**config.mk**
```make
export PLATFORM = asap7
export DESIGN_NAME = mips_cpu_muldiv
export DESIGN_NICKNAME = d
export VERILOG_FILES = /design/src/rtl/mips_cpu_muldiv_pkg.sv /design/src/rtl/mips_cpu_div_step.sv /design/src/rtl/mips_cpu_muldiv.sv
export SDC_FILE = /design/constraint.sdc
export NUM_CORES = 1
export LEC_CHECK = 0
export BUFFER_PORTS_ARGS = -buffer_cell BUFx2_ASAP7_75t_R
export CORE_ASPECT_RATIO = 0.8
export CORE_UTILIZATION = 55
export CORNER = TC
export DETAILED_ROUTE_END_ITERATION = 16
export GPL_TIMING_DRIVEN = 1
export PLACE_DENSITY = 0.8
export SYNTH_ARGS = -nofsm -noshare
export SYNTH_HDL_FRONTEND = slang
export SYNTH_HIERARCHICAL = 1
export SYNTH_MINIMUM_KEEP_SIZE = 0
export SYNTH_SLANG_ARGS = --single-unit
```
**constraint.sdc**
```tcl
# times in ps, capacitances in fF
create_clock -name clk -period 580 [get_ports clk]
set_input_delay 29 -clock clk [delete_from_list [all_inputs] [get_ports clk]]
set_output_delay 29 -clock clk [all_outputs]
set_load 2 [all_outputs]
```
**src/rtl/mips_cpu_muldiv_pkg.sv**
```systemverilog
// Shared types for the HI/LO multiply/divide unit: operation codes and FSM states.
package mips_cpu_muldiv_pkg;

  localparam int DATA_W_DEFAULT = 32;

  typedef enum logic [2:0] {
    NOP   = 3'd0,
    MULT  = 3'd1,
    MULTU = 3'd2,
    DIV   = 3'd3,
    DIVU  = 3'd4,
    MTHI  = 3'd5,
    MTLO  = 3'd6
  } muldiv_op_t;

  typedef enum logic [1:0] {
    IDLE = 2'd0,
    RUN  = 2'd1,
    FIX  = 2'd2
  } muldiv_state_t;

  function automatic logic is_signed_op(input muldiv_op_t op);
    return (op == MULT) || (op == DIV);
  endfunction

endpackage

```
**src/rtl/mips_cpu_div_step.sv**
```systemverilog
// One restoring-division iteration: shift in a dividend bit, trial-subtract the divisor.
module mips_cpu_div_step #(
  parameter int DATA_W = 32
) (
  input  logic [DATA_W-1:0] rem_i,
  input  logic              dividend_bit_i,
  input  logic [DATA_W-1:0] divisor_i,
  output logic [DATA_W-1:0] rem_o,
  output logic              q_bit_o
);

  logic [DATA_W:0] shifted;
  logic [DATA_W:0] diff;

  assign shifted = {rem_i, dividend_bit_i};
  assign diff    = shifted - {1'b0, divisor_i};
  // Partial remainder stays below the divisor, so the top bit of diff is a clean borrow flag.
  assign q_bit_o = ~diff[DATA_W];
  assign rem_o   = q_bit_o ? diff[DATA_W-1:0] : shifted[DATA_W-1:0];

endmodule

```
**src/rtl/mips_cpu_muldiv.sv**
```systemverilog
// Multi-cycle MULT/DIV unit owning HI/LO; magnitudes are iterated, signs applied in FIX.
module mips_cpu_muldiv
  import mips_cpu_muldiv_pkg::*;
#(
  parameter int DATA_W = DATA_W_DEFAULT
) (
  input  logic              clk,
  input  logic              reset,
  input  logic              start,
  input  muldiv_op_t        op,
  input  logic [DATA_W-1:0] a,
  input  logic [DATA_W-1:0] b,
  output logic              busy,
  output logic              done,
  output logic [DATA_W-1:0] hi,
  output logic [DATA_W-1:0] lo
);

  localparam int CNT_W = $clog2(DATA_W);

  muldiv_state_t       state_q;
  logic [CNT_W-1:0]    cnt_q;
  logic [2*DATA_W-1:0] acc_q, acc_d;
  logic [DATA_W-1:0]   opnd_q, hi_q, lo_q;
  logic                is_div_q, neg_q, sign_a_q, div0_q, done_q;

  logic                a_neg, b_neg;
  logic [DATA_W-1:0]   a_mag, b_mag;
  logic [DATA_W:0]     mul_sum;
  logic [DATA_W-1:0]   div_rem;
  logic                div_qbit;
  logic [DATA_W-1:0]   fix_hi, fix_lo;

  always_comb begin
    a_neg = is_signed_op(op) & a[DATA_W-1];
    b_neg = is_signed_op(op) & b[DATA_W-1];
    a_mag = a_neg ? (~a + 1'b1) : a;
    b_mag = b_neg ? (~b + 1'b1) : b;
  end

  mips_cpu_div_step #(.DATA_W(DATA_W)) u_div_step (
    .rem_i          (acc_q[2*DATA_W-1:DATA_W]),
    .dividend_bit_i (acc_q[DATA_W-1]),
    .divisor_i      (opnd_q),
    .rem_o          (div_rem),
    .q_bit_o        (div_qbit)
  );

  // acc_q is {product high, multiplier} for multiply and {remainder, dividend/quotient} for divide.
  always_comb begin
    mul_sum = {1'b0, acc_q[2*DATA_W-1:DATA_W]} + (acc_q[0] ? {1'b0, opnd_q} : '0);
    if (is_div_q) acc_d = {div_rem, acc_q[DATA_W-2:0], div_qbit};
    else          acc_d = {mul_sum, acc_q[DATA_W-1:1]};
  end

  always_comb begin
    fix_hi = '0;
    fix_lo = '0;
    if (is_div_q) begin
      if (div0_q)     fix_lo = '1;
      else if (neg_q) fix_lo = ~acc_q[DATA_W-1:0] + 1'b1;
      else            fix_lo = acc_q[DATA_W-1:0];
      fix_hi = sign_a_q ? (~acc_q[2*DATA_W-1:DATA_W] + 1'b1) : acc_q[2*DATA_W-1:DATA_W];
    end else begin
      {fix_hi, fix_lo} = neg_q ? (~acc_q + 1'b1) : acc_q;
    end
  end

  always_ff @(posedge clk) begin
    if (reset) begin
      state_q  <= IDLE;
      cnt_q    <= '0;
      acc_q    <= '0;
      opnd_q   <= '0;
      hi_q     <= '0;
      lo_q     <= '0;
      is_div_q <= 1'b0;
      neg_q    <= 1'b0;
      sign_a_q <= 1'b0;
      div0_q   <= 1'b0;
      done_q   <= 1'b0;
    end else begin
      done_q <= 1'b0;
      case (state_q)
        IDLE: begin
          if (start) begin
            case (op)
              MULT, MULTU, DIV, DIVU: begin
                state_q  <= RUN;
                cnt_q    <= CNT_W'(DATA_W - 1);
                is_div_q <= (op == DIV) || (op == DIVU);
                neg_q    <= a_neg ^ b_neg;
                sign_a_q <= a_neg;
                div0_q   <= (b == '0);
                if ((op == DIV) || (op == DIVU)) begin
                  acc_q  <= {{DATA_W{1'b0}}, a_mag};
                  opnd_q <= b_mag;
                end else begin
                  acc_q  <= {{DATA_W{1'b0}}, b_mag};
                  opnd_q <= a_mag;
                end
              end
              MTHI:    hi_q <= a;
              MTLO:    lo_q <= a;
              default: ;
            endcase
          end
        end
        RUN: begin
          acc_q <= acc_d;
          if (cnt_q == '0) state_q <= FIX;
          else             cnt_q   <= cnt_q - 1'b1;
        end
        FIX: begin
          hi_q    <= fix_hi;
          lo_q    <= fix_lo;
          done_q  <= 1'b1;
          state_q <= IDLE;
        end
        default: state_q <= IDLE;
      endcase
    end
  end

  assign busy = (state_q != IDLE);
  assign done = done_q;
  assign hi   = hi_q;
  assign lo   = lo_q;

endmodule

```
**asap7_excerpts/config.mk**
```make
# Excerpt of asap7/config.mk
# A value set with ?= is a default, which the design's own settings replace.
export DONT_USE_CELLS          = *x1p*_ASAP7* *xp*_ASAP7*
export DONT_USE_CELLS          += SDF* ICG*
export IO_PLACER_H             ?= M4
export IO_PLACER_V             ?= M5
export PLACE_DENSITY ?= 0.60
export MIN_ROUTING_LAYER       ?= M2
export MIN_CLK_ROUTING_LAYER   ?= M4
export MAX_ROUTING_LAYER       ?= M7
```
**asap7_excerpts/tech.lef**
```lef
# Excerpt of asap7/lef/asap7_tech_1x_201209.lef
LAYER M2
  TYPE ROUTING ;
  DIRECTION HORIZONTAL ;
  WIDTH 0.018 ;
  PITCH 0.045 0.036 ;
END M2
LAYER M3
  TYPE ROUTING ;
  DIRECTION VERTICAL ;
  PITCH 0.036 ;
  WIDTH 0.018 ;
END M3
LAYER M4
  TYPE ROUTING ;
  DIRECTION HORIZONTAL ;
  PITCH 0.048 ;
  WIDTH 0.024 ;
END M4
LAYER M5
  TYPE ROUTING ;
  DIRECTION VERTICAL ;
  PITCH 0.048 ;
  WIDTH 0.024 ;
END M5
LAYER M6
  TYPE ROUTING ;
  DIRECTION HORIZONTAL ;
  PITCH 0.064 ;
  WIDTH 0.032 ;
END M6
LAYER M7
  TYPE ROUTING ;
  DIRECTION VERTICAL ;
  PITCH 0.064 ;
  WIDTH 0.032 ;
  TYPE ROUTING ;
  DIRECTION VERTICAL ;
END M7
# Excerpt of asap7/lef/asap7sc7p5t_28_R_1x_220121a.lef
SITE asap7sc7p5t
  CLASS CORE ;
  SIZE 0.054 BY 0.270 ;
END asap7sc7p5t
```
**asap7_excerpts/setRC.tcl**
```tcl
# Excerpt of asap7/setRC.tcl
# Resistance in kohm and capacitance in fF, per um of wire. Final timing uses extracted values instead.
set_layer_rc -layer M2 -resistance 4.62311E-02 -capacitance 1.84542E-01
set_layer_rc -layer M3 -resistance 3.63251E-02 -capacitance 1.53955E-01
set_layer_rc -layer M4 -resistance 2.03083E-02 -capacitance 1.89434E-01
set_layer_rc -layer M5 -resistance 1.93005E-02 -capacitance 1.71593E-01
set_layer_rc -layer M6 -resistance 1.18619E-02 -capacitance 1.76146E-01
set_layer_rc -layer M7 -resistance 1.25311E-02 -capacitance 1.47030E-01
set_wire_rc -signal -resistance 3.23151E-02 -capacitance 1.73323E-01
set_wire_rc -clock -resistance 5.13971E-02 -capacitance 1.44549E-01
```
**asap7_excerpts/cells.lib**
```liberty
/* An excerpt, not the whole library; the values are those that the flow read. Cells: for some kinds
   of gate, the type with the most instances after synthesis of run 1. Some cells of the worst setup
   path after synthesis of run 1 are included. Delay tables are given for some arcs of that path.
   The other tables are samples, cut to their first index points. Units and nominal conditions, the
   same in each file, are given once. Other cells, attributes and tables are omitted. */
/* asap7/lib/NLDM/asap7sc7p5t_AO_RVT_TT_nldm_211120.lib.gz */
library (asap7sc7p5t_AO_RVT_TT_nldm_211120) {
  delay_model : table_lookup;
  capacitive_load_unit (1,ff);
  leakage_power_unit : "1pW";
  time_unit : "1ps";
  voltage_unit : "1V";
  nom_temperature : 25;
  nom_voltage : 0.7;
  operating_conditions (PVT_0P7V_25C) {
    process : 1;
    temperature : 25;
    voltage : 0.7;
  }
  lu_table_template (delay_template_7x7_x1) {
    variable_1 : input_net_transition;
    variable_2 : total_output_net_capacitance;
  }
  cell (AO21x1_ASAP7_75t_R) {
    area : 0.08748;
    leakage_power () {
      value : 121.333;
    }
    pin (Y) {
      direction : output;
      function : "(A1 * A2) + (B)";
      max_capacitance : 46.08;
    }
    pin (A1) {
      direction : input;
      capacitance : 0.556025;
    }
    pin (A2) {
      direction : input;
      capacitance : 0.57002;
    }
    pin (B) {
      direction : input;
      capacitance : 0.570737;
    }
  }
  cell (AOI211x1_ASAP7_75t_R) {
    area : 0.17496;
    pin (Y) {
      direction : output;
      function : "(!A1 * !B * !C) + (!A2 * !B * !C)";
      max_capacitance : 46.08;
      timing () {
        related_pin : "A1";
        timing_sense : negative_unate;
        timing_type : combinational;
        cell_rise (delay_template_7x7_x1) {
          index_1 ("5, 10, 20, 40, 80, 160, 320");
          index_2 ("0.72, 1.44, 2.88, 5.76, 11.52, 23.04, 46.08");
          values ( \
            "13.2851, 17.4814, 25.8274, 42.4737, 75.7325, 142.27, 275.237", \
            "14.5881, 18.7957, 27.1566, 43.804, 77.0601, 143.56, 276.57", \
            "16.7554, 21.014, 29.3844, 46.0404, 79.3138, 145.817, 278.801", \
            "19.8309, 24.6041, 33.4553, 50.1525, 83.4009, 149.834, 282.81", \
            "23.8997, 29.594, 39.6886, 57.7546, 91.2857, 157.739, 290.824", \
            "28.8355, 36.069, 48.4374, 69.5316, 106.282, 173.737, 306.302", \
            "34.4779, 43.8759, 60.0508, 86.0249, 128.802, 203.465, 337.3" \
          );
        }
      }
    }
    pin (A1) {
      direction : input;
      capacitance : 0.821352;
    }
    pin (A2) {
      direction : input;
      capacitance : 0.905058;
    }
    pin (B) {
      direction : input;
      capacitance : 0.880672;
    }
    pin (C) {
      direction : input;
      capacitance : 0.96419;
    }
  }
}
/* asap7/lib/NLDM/asap7sc7p5t_INVBUF_RVT_TT_nldm_220122.lib.gz */
library (asap7sc7p5t_INVBUF_RVT_TT_nldm_211120) {
  lu_table_template (delay_template_7x7_x1) {
    variable_1 : input_net_transition;
    variable_2 : total_output_net_capacitance;
  }
  cell (BUFx3_ASAP7_75t_R) {
    area : 0.08748;
    pin (Y) {
      direction : output;
      function : "A";
      max_capacitance : 92.16;
      timing () {
        related_pin : "A";
        timing_sense : positive_unate;
        timing_type : combinational;
        cell_rise (delay_template_7x7_x1) {
          index_1 ("5, 10, 20, 40, 80, 160, 320");
          index_2 ("1.44, 2.88, 5.76, 11.52, 23.04, 46.08, 92.16");
          values ( \
            "15.3359, 17.743, 21.9643, 29.8402, 45.2127, 75.7325, 136.685", \
            "17.108, 19.5031, 23.7218, 31.6066, 46.9681, 77.5072, 138.462", \
            "20.3993, 22.7706, 26.961, 34.7612, 50.1283, 80.6707, 141.619", \
            "25.6271, 28.069, 32.3295, 40.228, 55.5787, 85.9752, 146.954", \
            "32.6833, 35.2581, 39.5581, 47.4627, 62.842, 93.3083, 154.336", \
            "41.9449, 44.8229, 49.3642, 57.2867, 72.6131, 103.187, 164.469", \
            "53.6869, 56.99, 62.0785, 70.2437, 85.4655, 115.86, 176.886" \
          );
        }
      }
    }
    pin (A) {
      direction : input;
      capacitance : 0.62959;
    }
  }
  cell (INVx1_ASAP7_75t_R) {
    area : 0.04374;
    leakage_power () {
      value : 51.1588;
    }
    pin (Y) {
      direction : output;
      function : "!A";
      max_capacitance : 46.08;
    }
    pin (A) {
      direction : input;
      capacitance : 0.619928;
    }
  }
}
/* asap7/lib/NLDM/asap7sc7p5t_OA_RVT_TT_nldm_211120.lib.gz */
library (asap7sc7p5t_OA_RVT_TT_nldm_211120) {
  lu_table_template (delay_template_7x7_x1) {
    variable_1 : input_net_transition;
    variable_2 : total_output_net_capacitance;
  }
  cell (OA211x2_ASAP7_75t_R) {
    area : 0.11664;
    pin (Y) {
      direction : output;
      function : "(A1 * B * C) + (A2 * B * C)";
      max_capacitance : 92.16;
      timing () {
        related_pin : "A1";
        timing_sense : positive_unate;
        timing_type : combinational;
        cell_rise (delay_template_7x7_x1) {
          index_1 ("5, 10, 20, 40, 80, 160, 320");
          index_2 ("1.44, 2.88, 5.76, 11.52, 23.04, 46.08, 92.16");
          values ( \
            "26.0492, 30.1948, 37.1163, 49.3414, 72.4842, 118.121, 209.116", \
            "27.4444, 31.5952, 38.5085, 50.7298, 73.8825, 119.529, 210.524", \
            "30.5091, 34.6449, 41.5378, 53.7815, 76.9395, 122.585, 213.587", \
            "36.2462, 40.3988, 47.3054, 59.5607, 82.7075, 128.369, 219.378", \
            "44.6327, 48.8613, 55.8159, 68.2865, 91.5128, 137.177, 228.186", \
            "55.7245, 60.074, 67.189, 79.3784, 102.921, 148.786, 239.724", \
            "69.3454, 74.2282, 81.7586, 94.1657, 117.352, 162.999, 254.447" \
          );
        }
      }
    }
    pin (A1) {
      direction : input;
      capacitance : 0.488092;
    }
    pin (A2) {
      direction : input;
      capacitance : 0.516908;
    }
    pin (B) {
      direction : input;
      capacitance : 0.393812;
    }
    pin (C) {
      direction : input;
      capacitance : 0.404454;
    }
  }
}
/* asap7/lib/NLDM/asap7sc7p5t_SIMPLE_RVT_TT_nldm_211120.lib.gz */
library (asap7sc7p5t_SIMPLE_RVT_TT_nldm_211120) {
  power_lut_template (power_template_7x7_x1) {
    variable_1 : input_transition_time;
    variable_2 : total_output_net_capacitance;
  }
  cell (AND2x2_ASAP7_75t_R) {
    area : 0.08748;
    leakage_power () {
      value : 149.786;
    }
    pin (Y) {
      direction : output;
      function : "(A * B)";
      max_capacitance : 92.16;
    }
    pin (A) {
      direction : input;
      capacitance : 0.483326;
    }
    pin (B) {
      direction : input;
      capacitance : 0.526322;
    }
  }
  cell (XNOR2x2_ASAP7_75t_R) {
    area : 0.16038;
    leakage_power () {
      value : 236.537;
    }
    pin (Y) {
      direction : output;
      function : "(A * B) + (!A * !B)";
      max_capacitance : 92.16;
      internal_power () {
        related_pin : "B";
        when : "!A";
        rise_power (power_template_7x7_x1) {
          index_1 ("5, 10, 20");
          index_2 ("1.44, 2.88");
          values ( \
            "0.489691, 0.497529", \
            "0.485732, 0.493245", \
            "0.479902, 0.487415" \
          );
        }
      }
    }
    pin (A) {
      direction : input;
      capacitance : 0.972655;
    }
    pin (B) {
      direction : input;
      capacitance : 0.940348;
    }
  }
}
```
Word level (Yosys, flattened, before mapping)
Cells that the tools add are included.
{"block": "classes", "n_mul": 0, "n_shift": 0, "magnitude_cmp": 0, "mux": 31, "reduce_logical": 15, "div": 0, "eq_ne": 14, "addsub": 8, "bitwise": 9}
{"operator": "2-to-1 mux 32 bit", "n": 15}
{"operator": "2-to-1 mux 64 bit", "n": 4}
{"operator": "adder 32 x 1 -> 32 bit (second input constant)", "n": 4}
{"operator": "NOT 32 bit", "n": 4}
{"operator": "one-hot mux 32 bit (2 select lines)", "n": 2}
{"operator": "one-hot mux 64 bit (2 select lines)", "n": 1}
{"operator": "adder 64 x 1 -> 64 bit (second input constant)", "n": 1}
{"operator": "NOT 64 bit", "n": 1}
{"operator": "adder 32 x 32 -> 33 bit", "n": 1}
{"operator": "subtractor 33 x 32 -> 33 bit", "n": 1}
{"operator": "logical NOT 32 bit", "n": 1}
{"operator": "2-to-1 mux 5 bit", "n": 3}
{"operator": "AND reduction 3 bit", "n": 5}
{"operator": "one-hot mux 5 bit (2 select lines)", "n": 1}
{"operator": "== test 3 bit (second input constant)", "n": 3}
{"operator": "== test 3 x 2 -> 1 bit (second input constant)", "n": 2}
{"operator": "2-to-1 mux 2 bit", "n": 3}
{"operator": "inequality test 2 x 1 -> 1 bit (second input constant)", "n": 3}
{"operator": "inequality test 2 bit (second input constant)", "n": 3}
{"operator": "nonzero test 2 bit", "n": 3}
{"operator": "logical NOT 5 bit", "n": 1}
{"operator": "subtractor 5 x 1 -> 5 bit (second input constant)", "n": 1}
{"operator": "one-hot mux 2 bit (2 select lines)", "n": 1}
{"operator": "AND reduction 4 bit", "n": 1}
{"operator": "other kinds (10)", "n": 12}
{"block": "word_totals", "out_inout_bits": 66, "mem_bits_rw": 0, "mem_count": 0, "latch_bits": 0, "register_bits": 172, "romBits": 0}

Logic depth before layout (Yosys ltp)
Gate-level depths: netlist of run 1.
{"block": "depth", "ltp_word": 8, "ltp_mapped": 17, "mapped_depth_nobuf": 16}

Cells and area by module
Netlist of run 1, hierarchy kept.
{"module": "mips_cpu_muldiv", "area_per_inst_um2": 245.892, "n_inst": 1, "seq_area_each_um2": 50.155, "cells_each": 2128}
{"module": "mips_cpu_div_step", "area_per_inst_um2": 49.995, "n_inst": 1, "seq_area_each_um2": 0.000, "cells_each": 456}

Worst setup path before layout of run 1
Ideal clock, no wire load.
{"block": "synth_path", "path_type": "reg-to-reg", "startpoint": "reg acc_q[0]", "endpoint": "reg acc_q[61]", "path_buffers": 7, "setup_time_ps": 20.1, "synth_period_minus_slack_ps": 620.2, "slack_ps": -40.2, "path_stages_with_launch": 18, "t_arrival_ps": 600.1, "path_cell_list": "DFFHQNx1 -> BUFx6f -> BUFx3 -> BUFx2 -> BUFx3 -> BUFx3 -> BUFx2 -> BUFx2 -> OR2x2 -> FAx1 -> OA211x2 -> OR3x1 -> AO21x1 -> AOI211x1 -> OAI21x1 -> AO221x1 -> XOR2x2 -> OA211x2"}
{"block": "synth_between", "elab_chain_len": 4}
{"element": "from (decl)", "line": "mips_cpu_muldiv.sv:23", "rtl": "logic [2*DATA_W-1:0] acc_q, acc_d;"}
{"element": "from (signal assigned)", "line": "mips_cpu_muldiv.sv:96", "rtl": "acc_q <= {{DATA_W{1'b0}}, a_mag};"}
{"element": "from (signal assigned)", "line": "mips_cpu_muldiv.sv:99", "rtl": "acc_q <= {{DATA_W{1'b0}}, b_mag};"}
{"element": "2-to-1 mux 32 bit", "line": "mips_cpu_muldiv.sv:51", "rtl": "mul_sum = {1'b0, acc_q[2*DATA_W-1:DATA_W]} + (acc_q[0] ? {1'b0, opnd_q} : '0);"}
{"element": "adder 32 x 32 -> 33 bit", "line": "mips_cpu_muldiv.sv:51"}
{"element": "2-to-1 mux 64 bit", "line": "mips_cpu_muldiv.sv:52", "rtl": "if (is_div_q) acc_d = {div_rem, acc_q[DATA_W-2:0], div_qbit};"}
{"element": "one-hot mux 64 bit (2 select lines)", "line": "mips_cpu_muldiv.sv:84", "rtl": "case (state_q)"}
No other way between the ends.
A chain may end at the register's enable or synchronous reset.

Worst setup path after layout of run 1
{"block": "layout_path", "startpoint": "reg acc_q[31]", "endpoint": "reg acc_q[33]"}
{"block": "layout_between", "elab_chain_len": 4}
{"element": "subtractor 33 x 32 -> 33 bit", "line": "mips_cpu_div_step.sv:16", "rtl": "assign diff = shifted - {1'b0, divisor_i};"}
{"element": "2-to-1 mux 32 bit", "line": "mips_cpu_div_step.sv:19", "rtl": "assign rem_o = q_bit_o ? diff[DATA_W-1:0] : shifted[DATA_W-1:0];"}
{"element": "via div_rem[1]", "line": "mips_cpu_muldiv.sv:30", "rtl": "logic [DATA_W-1:0] div_rem;"}
{"element": "2-to-1 mux 64 bit", "line": "mips_cpu_muldiv.sv:52"}
{"element": "one-hot mux 64 bit (2 select lines)", "line": "mips_cpu_muldiv.sv:84"}
The timed path passes the listed nets, and every way through them passes these cells.

Cells and area after synthesis of run 1, for the excerpt's cell types
{"cell_type": "AO21x1", "n": 263, "area_um2": 23.007}
{"cell_type": "INVx1", "n": 245, "area_um2": 10.716}
{"cell_type": "XNOR2x2", "n": 218, "area_um2": 34.963}
{"cell_type": "AND2x2", "n": 212, "area_um2": 18.546}
{"cell_type": "OA211x2", "n": 112, "area_um2": 13.064}
{"cell_type": "AOI211x1", "n": 36, "area_um2": 6.299}
{"cell_type": "BUFx3", "n": 7, "area_um2": 0.612}
{"cell_type": "types not in the excerpt (41)", "n": 1491, "area_um2": 188.680}
{"cell_type": "all cells", "n": 2584, "area_um2": 295.887}

Slew, load and delay along the worst setup path after synthesis of run 1
Ideal clock, no wire load.
{"block": "synth_launch", "path_type": "reg-to-reg", "launch_clk_at_ps": 0.0}
{"cell_type": "DFFHQNx1", "arc": "CLK->QN", "edges": "rise->rise", "in_slew_ps": 0.0, "load_cap_fF": 1.20, "cell_delay_ps": 48.4}
{"cell_type": "BUFx6f", "arc": "A->Y", "edges": "rise->rise", "in_slew_ps": 22.5, "load_cap_fF": 8.32, "cell_delay_ps": 24.7}
{"cell_type": "BUFx3", "arc": "A->Y", "edges": "rise->rise", "in_slew_ps": 16.7, "load_cap_fF": 9.29, "cell_delay_ps": 30.7}
{"cell_type": "BUFx2", "arc": "A->Y", "edges": "rise->rise", "in_slew_ps": 31.2, "load_cap_fF": 6.56, "cell_delay_ps": 36.3}
{"cell_type": "BUFx3", "arc": "A->Y", "edges": "rise->rise", "in_slew_ps": 32.6, "load_cap_fF": 9.15, "cell_delay_ps": 35.0}
{"cell_type": "BUFx3", "arc": "A->Y", "edges": "rise->rise", "in_slew_ps": 31.1, "load_cap_fF": 9.17, "cell_delay_ps": 34.6}
{"cell_type": "BUFx2", "arc": "A->Y", "edges": "rise->rise", "in_slew_ps": 31.1, "load_cap_fF": 7.93, "cell_delay_ps": 39.0}
{"cell_type": "BUFx2", "arc": "A->Y", "edges": "rise->rise", "in_slew_ps": 38.5, "load_cap_fF": 7.69, "cell_delay_ps": 40.6}
{"cell_type": "OR2x2", "arc": "B->Y", "edges": "rise->rise", "in_slew_ps": 37.6, "load_cap_fF": 2.00, "cell_delay_ps": 29.2}
{"cell_type": "FAx1", "arc": "B->CON", "edges": "rise->fall", "in_slew_ps": 14.1, "load_cap_fF": 2.31, "cell_delay_ps": 27.9}
{"cell_type": "OA211x2", "arc": "A2->Y", "edges": "fall->fall", "in_slew_ps": 43.4, "load_cap_fF": 0.59, "cell_delay_ps": 41.1}
{"cell_type": "OR3x1", "arc": "A->Y", "edges": "fall->fall", "in_slew_ps": 12.7, "load_cap_fF": 3.17, "cell_delay_ps": 38.1}
{"cell_type": "AO21x1", "arc": "A1->Y", "edges": "fall->fall", "in_slew_ps": 28.0, "load_cap_fF": 2.40, "cell_delay_ps": 33.2}
{"cell_type": "AOI211x1", "arc": "A1->Y", "edges": "fall->rise", "in_slew_ps": 20.8, "load_cap_fF": 2.58, "cell_delay_ps": 27.8}
{"cell_type": "OAI21x1", "arc": "A1->Y", "edges": "rise->fall", "in_slew_ps": 42.5, "load_cap_fF": 2.81, "cell_delay_ps": 21.5}
{"cell_type": "AO221x1", "arc": "B2->Y", "edges": "fall->fall", "in_slew_ps": 26.0, "load_cap_fF": 0.96, "cell_delay_ps": 34.6}
{"cell_type": "XOR2x2", "arc": "B->Y", "edges": "fall->rise", "in_slew_ps": 14.0, "load_cap_fF": 0.48, "cell_delay_ps": 33.1}
{"cell_type": "OA211x2", "arc": "A1->Y", "edges": "rise->rise", "in_slew_ps": 8.9, "load_cap_fF": 0.56, "cell_delay_ps": 24.6}
{"block": "synth_capture", "t_arrival_ps": 600.1, "required_ps": 559.9, "slack_ps": -40.2}

==> run_results.csv, run 1 <==
group,metric,value,unit
status,status,"completed",
placement,gp_congestion,0.6663,
setup_path,endpoint_kind,"register",
timing,final_hold_viol_count,0,
drt,vias_per_cell,9.107,
clocking,clk_latency,83,ps
placement,placed_cells,2812,
floorplanning,start_util,0.5575,
clocking,cts_setup_buffers,0,
setup_path,path_cells,"INVx1 -> INVx1 -> AND2x2 -> FAx1 -> MAJx2 -> OA211x2 -> OR3x1 -> AO21x2 -> AND4x2 -> NOR3x1 -> BUFx3 -> OA21x2 -> AO21x1 -> OR2x2 -> OA211x2 -> AO21x1 -> AND2x2",
drt,wl,8805,µm
flow_run,cap_violations,0,
clocking,numCtsBuffers,17,
drt,postRouteAntennaNets,0,
setup_path,critPathArrivalTime,638,ps
pwr,p_leak,321.9,nW
setup_path,critical_path_class,"register to register",
setup_path,critPathMaxStageDelay,61,ps
timing,fin_ws,16.06,ps
drt,dr.pass1.iters,5,
drt,vias,25982,
clocking,ctsHoldBuffers,9,
clocking,cts_buffer_depth,2,
final_layout,area_growth,6.381,%
synth,synth_ff_type,"DFFHQNx1",
clocking,cts_resized,0,
final_layout,layout-drive-gt1-share,0.4313,
floorplanning,coreArea,530.8,µm²
floorplanning,dieArea,635.3,µm²
global_route,grt_use_total,0.1614,
timing,setup_viol,0,
final_layout,nNetsFinal,2721,
global_route,grt_pass1_wl,12820,µm
synth,syn_area_per_cell,0.1145,µm²
timing,tightest_slew,224.0,ps
worst_hold_path,hp-class,"input port to register",
synth,synth_cells,2584,
clocking,clock-sinks,172,
setup_path,start_kind,"register",
final_layout,seq_area,50.20,µm²
pwr,p_total,1.456,mW
floorplanning,dieHeight,22.75,µm
final_layout,layout.cells.non_filler,2853,
final_layout,diodes,0,
global_route,first_global_vias,22247,
synth,syn_area,295.9,µm²
synth,synth_nets,2656,
floorplanning,pin_count,136,
global_route,grt_overflow,0,
synth,yosysSeqAreaShare,0.1695,
timing,max_freq,1773,MHz
drt,drc,0,
clocking,root_buffer,"BUFx8",
pwr,p_per_area,4626,nW/µm²
timing,timing.final.crit_share,0.9723,
setup_path,worstPathRequired,654,ps
drt,drtIter0Drc,825,
clocking,h-tree-depth,4,
placement,dpl_worst_slack,30.81,ps
synth,synth_warnings,33,
synth,ys_ff_latch,172,
floorplanning,die_x,27.93,µm
synth,synth.distinct_cells,48,
clocking,clk_pin_slew,15,ps
timing,rsz0062_at_grt,"no",
placement,io_buffer_count,135,
setup_path,cp_max_fo,9,
final_layout,fillers,2703,
timing,fin_crit,563.9,ps
synth,async_flop_share,0,
timing,maxSlewViolCount,0,
timing,setup_tns,0,ps
global_route,grt_max_degree,68,
clocking,cts_tree,"done",
pwr,irDropWorstVdd,3.146,mV
placement,place_hpwl,6859,µm
timing,fin_worst_skew,7.106,ps
setup_path,critPathSlowestCell,"DFFHQNx1",
final_layout,finalInstanceArea,314.8,µm²
floorplanning,rows,76,
final_layout,multi_input_area,219.8,µm²
timing,maxSlewHeadroom,0.3000,
placement,post_dp_cell_area,305.8,µm²
drt,wire_per_inst,3.086,µm
==> state kept, by name, summed over array words and instances, names as in the netlist <==
| name | count |
|---|---|
| acc_q | 64 |
| cnt_q | 5 |
| div0_q | 1 |
| done | 1 |
| hi | 32 |
| is_div_q | 1 |
| lo | 32 |
| neg_q | 1 |
| opnd_q | 32 |
| sign_a_q | 1 |
| state_q | 2 |
==> path summary, 6_finish.rpt <==
path	from	to	depth (start not counted)	slack (ps)
setup / recovery	acc_q[31]	acc_q[33]	17	16
setup reg to reg	acc_q[31]	acc_q[33]	17	16
hold reg to reg	cnt_q[4]	state_q[1]	1	70
hold / removal	b[10]	acc_q[10]	4	3
==> layout make-up <==
type / instances / area share
multi-input combinational: 1962 / 0.6982
sequential: 172 / 0.1595
clock buffer: 22 / 0.02043
tap: 191 / 0.01769
inverter: 246 / 0.03432
timing repair buffer: 250 / 0.06378
clock inverter: 10 / 0.006068
==> placed cells by master, fill, tap and decap left out, types with 84 or more instances in the layout <==
cell type,count
DFFHQNx1,170
AND2x2,212
OR3x1,84
XNOR2x2,218
AND3x1,104
BUFx2,144
AO21x1,262
OA211x2,112
BUFx3,103
NOR2x1,135
NAND2x1,125
INVx1,243
OA21x2,100
==> cell usage after synthesis, types with 7 or more instances <==
master / number / area (µm²)
OR4x1: 21 / 2.143
AND3x1: 104 / 9.098
AOI21x1: 40 / 4.666
OR3x1: 84 / 7.348
AO32x1: 64 / 7.465
AND5x1: 18 / 2.100
XNOR2x2: 218 / 34.96
OA211x2: 112 / 13.06
DFFHQNx1: 172 / 50.16
AO31x2: 14 / 3.266
OAI21x1: 28 / 3.266
XOR2x2: 50 / 8.019
AO21x1: 263 / 23.01
XNOR2x1: 7 / 1.225
AO22x1: 15 / 1.968
OAI22x1: 8 / 1.166
INVx1: 245 / 10.72
AND4x1: 51 / 5.205
OR2x2: 81 / 7.086
BUFx2: 194 / 14.14
NOR2x1: 135 / 11.81
AO221x1: 73 / 10.64
AOI221x1: 8 / 1.633
AND2x2: 212 / 18.55
BUFx3: 7 / 0.6124
NAND2x1: 125 / 10.94
AOI211x1: 36 / 6.299
OA21x2: 100 / 10.21
MAJx2: 42 / 5.511
==> worst max-delay path: cells and delay by family, from the launching register on <==
kind	cells	cell delay, ps
and+or+nand+nor	6	177
adders and majority gates	2	68
buffers and inverters	3	77
AOI/OAI and AO/OA	6	168
DFF	1	61
==> logic make-up after synthesis <==
kind of cell,Yosys count,synth area share
adders and majority gates,44,0.02001
AOI/OAI and AO/OA,792,0.3119
xor gates and xnor gates,275,0.1494
buffers and inverters,450,0.08776
DFF,172,0.1695
and+or+nand+nor,851,0.2615
==> per-stage QoR <==
| stage | hold slack [ps] | util |
|---|---|---|
| final | 2.601 | 0.5930 |
| after global routing | 1.610 | 0.5930 |
| after CTS | 0.2707 | 0.5930 |
| after detailed placement | 63.69 | 0.5761 |
| after global placement | 63.08 | 0.5761 |
| after floorplan | 54.49 | - |
==> per-layer routing <==
| layer | track usage | share of wire | wire length, µm |
|---|---|---|---|
| M7 | 0 | 0 | 0 |
| M6 | 0 | 0.0032 | 28 |
| M5 | 0.03239 | 0.030 | 265 |
| M4 | 0.08717 | 0.21 | 1813 |
| M3 | 0.3018 | 0.44 | 3908 |
| M2 | 0.3684 | 0.32 | 2788 |
==> where the power goes <==
| group | total, mW | internal (mW) | switching, mW |
|---|---|---|---|
| registers | 0.434 | 0.395 | 0.0387 |
| logic | 0.602 | 0.295 | 0.307 |
| clock network | 0.420 | 0.246 | 0.174 |
(Power assumes the default switching activity.)
==> run 2: changes to the inputs <==
BUFFER_PORTS_ARGS = unset   (was -buffer_cell BUFx2_ASAP7_75t_R)
DONT_BUFFER_PORTS = 1   (was unset)
PLACE_DENSITY = 0.78   (was 0.8)
==> run 2 against run 1 <==
Clock power hardly changed; sequential share of layout area is 0.13 points higher; global-route usage up 0.65 points; register-to-register slack better by 9 ps; combinational power is 1% lower; largest power group unchanged.
==> run_results.csv, run 2 (synthesis results as in run 1) <==
group,metric,value,unit
pwr,p_total,1.448,mW
drt,drc,0,
clocking,h-tree-depth,4,
drt,wire_per_inst,3.278,µm
floorplanning,pin_count,136,
timing,setup_viol,0,
setup_path,path_cells,"INVx1 -> INVx1 -> AND2x2 -> FAx1 -> MAJx2 -> OA211x2 -> OR3x1 -> AO21x2 -> AND4x2 -> OA21x2 -> BUFx3 -> OR3x1 -> XNOR2x2 -> AND2x2 -> AO21x1 -> AO32x1",
timing,rsz0062_at_grt,"no",
setup_path,regToRegEndpoint,"acc_q[40]",
setup_path,critPathArrivalTime,630,ps
final_layout,diodes,0,
timing,maxSlewHeadroom,0.1478,
timing,hold_slack,2.466,ps
setup_path,critPathMaxStageDelay,65,ps
final_layout,final_cell_mix,"262 x AO21x1, 244 x INVx1, 218 x XNOR2x2",
placement,io_buffer_count,0,
setup_path,cp-startpoint,"acc_q[31]",
clocking,clock-sinks,172,
timing,maxSlewViolCount,0,
timing,fin_worst_skew,11.17,ps
final_layout,largest_reg_flops,64,
final_layout,finalCoreUtilization,0.5883,
clocking,root_buffer,"BUFx8",
timing,tightest_slew,272.7,ps
timing,fin_crit,554.9,ps
drt,vias,26357,
floorplanning,rows,76,
drt,postRouteAntennaNets,0,
setup_path,ff2ff_path_depth,16,
flow_run,cap_violations,0,
setup_path,critical_path_class,"register to register",
status,status,"completed",
final_layout,area_growth,5.538,%
drt,dr.pass1.iters,5,
drt,wl,9191,µm
final_layout,nNetsFinal,2672,
setup_path,endpoint_kind,"register",
placement,place_hpwl,6877,µm
setup_path,reg2reg_slack,25,ps
setup_path,worstPathRequired,655,ps
floorplanning,dieArea,635.3,µm²
placement,gp_congestion,0.6674,
final_layout,layout-drive-gt1-share,0.4202,
global_route,first_global_vias,21882,
drt,vias_per_cell,9.400,
pwr,irDropWorstVdd,3.259,mV
floorplanning,coreArea,530.8,µm²
clocking,numCtsBuffers,17,
global_route,grt_use_total,0.1678,
clocking,clk_pin_slew,18,ps
timing,setup_tns,0,ps
clocking,cts_tree,"done",
final_layout,final_common_cell,"AO21x1",
placement,post_dp_cell_area,296.5,µm²
clocking,cts_buffer_depth,2,
setup_path,cp_max_fo,20,
global_route,grt_pass1_wl,13190,µm
timing,max_freq,1802,MHz
global_route,grt_max_degree,104,
floorplanning,die_x,27.93,µm
setup_path,r2r-start,"acc_q[31]",
floorplanning,start_util,0.5575,
clocking,clk_latency,87,ps
final_layout,finalInstanceArea,312.3,µm²
timing,timing.final.crit_share,0.9567,
setup_path,critPathSlowestCell,"OA21x2",
floorplanning,dieHeight,22.75,µm
worst_hold_path,hold_depth,3,
worst_hold_path,hp-class,"input port to register",
setup_path,worstSetupEndpoint,"acc_q[40]",
drt,drtIter0Drc,865,
timing,final_hold_viol_count,0,
global_route,grt_overflow,0,
pwr,p_per_area,4636,nW/µm²
setup_path,start_kind,"register",
pwr,p_leak,316.7,nW
final_layout,regMostFlops,"acc_q",
==> run 2: cell types whose count changed in the layout (fill, tap and decap cells not counted), sizes merged <==
cell     change
BUF         -53
CKINVDC      +5
INV          -1
==> run 2: metal layers <==
layer / share of wire / global-route usage / up-vias / wire, µm
M6: 0.0022 / 0.00009601 / 3 / 20
M3: 0.44 / 0.3091 / 3052 / 4027
M4: 0.22 / 0.09292 / 290 / 2013
M5: 0.027 / 0.03099 / 23 / 244
M7: 0.00044 / 0.0008056 / - / 4
M1: - / - / 9113 / -
M2: 0.31 / 0.3883 / 13876 / 2880
==> run 2: through the flow <==
step / cells / worst slack (ps)
after floorplan: 2584 / 1.666
after global placement: 2683 / 40.47
after detailed placement: 2683 / 34.55
after CTS: 2804 / 32.72
after global routing: 2804 / 11.74
final: 2804 / 25.10
==> run 2: worst max-delay path, delay by kind of cell, from the launching register on <==
family	cells	cell delay (ps)
flip-flops	1	62
adder cells (fa/ha/maj)	2	66
XOR/XNOR	1	34
AND/OR/NAND/NOR	5	133
AO/OA/AOI/OAI	5	175
buffers and inverters	3	72
==> run 2: repair_timing <==
action                                  CTS  global route
endpoints found under the setup margin    0             0
setup buffers                             0             0
hold buffers                             89             0
endpoints found under the hold margin   134             0
==> run 2: report_power, final <==
part,switching [mW],internal [mW],total (mW)
clock,0.191,0.231,0.422
sequential,0.0365,0.394,0.431
combinational,0.304,0.291,0.595
==> run 2: worst min-delay path by stage <==
stage | from | to | slack [ps]
2_1_floorplan | b[30] | div0_q | 54
3_3_place_gp | reset | div0_q | 38
3_5_place_dp | reset | div0_q | 40
4_1_cts | a[25] | lo[25] | 0.1
5_1_grt | a[0] | opnd_q[0] | 0.2
6_report | reset | acc_q[55] | 2
==> run 2: layout make-up <==
cell class                      instances  area (µm²)
Multi-Input combinational cell       1962       219.8
Fill cell                            2707       218.5
Sequential cell                       172       50.20
Timing Repair Buffer                  201       16.74
Inverter                              246       10.79
Clock buffer                           18       5.745
Tap cell                              191       5.570
Clock inverter                         14       3.455
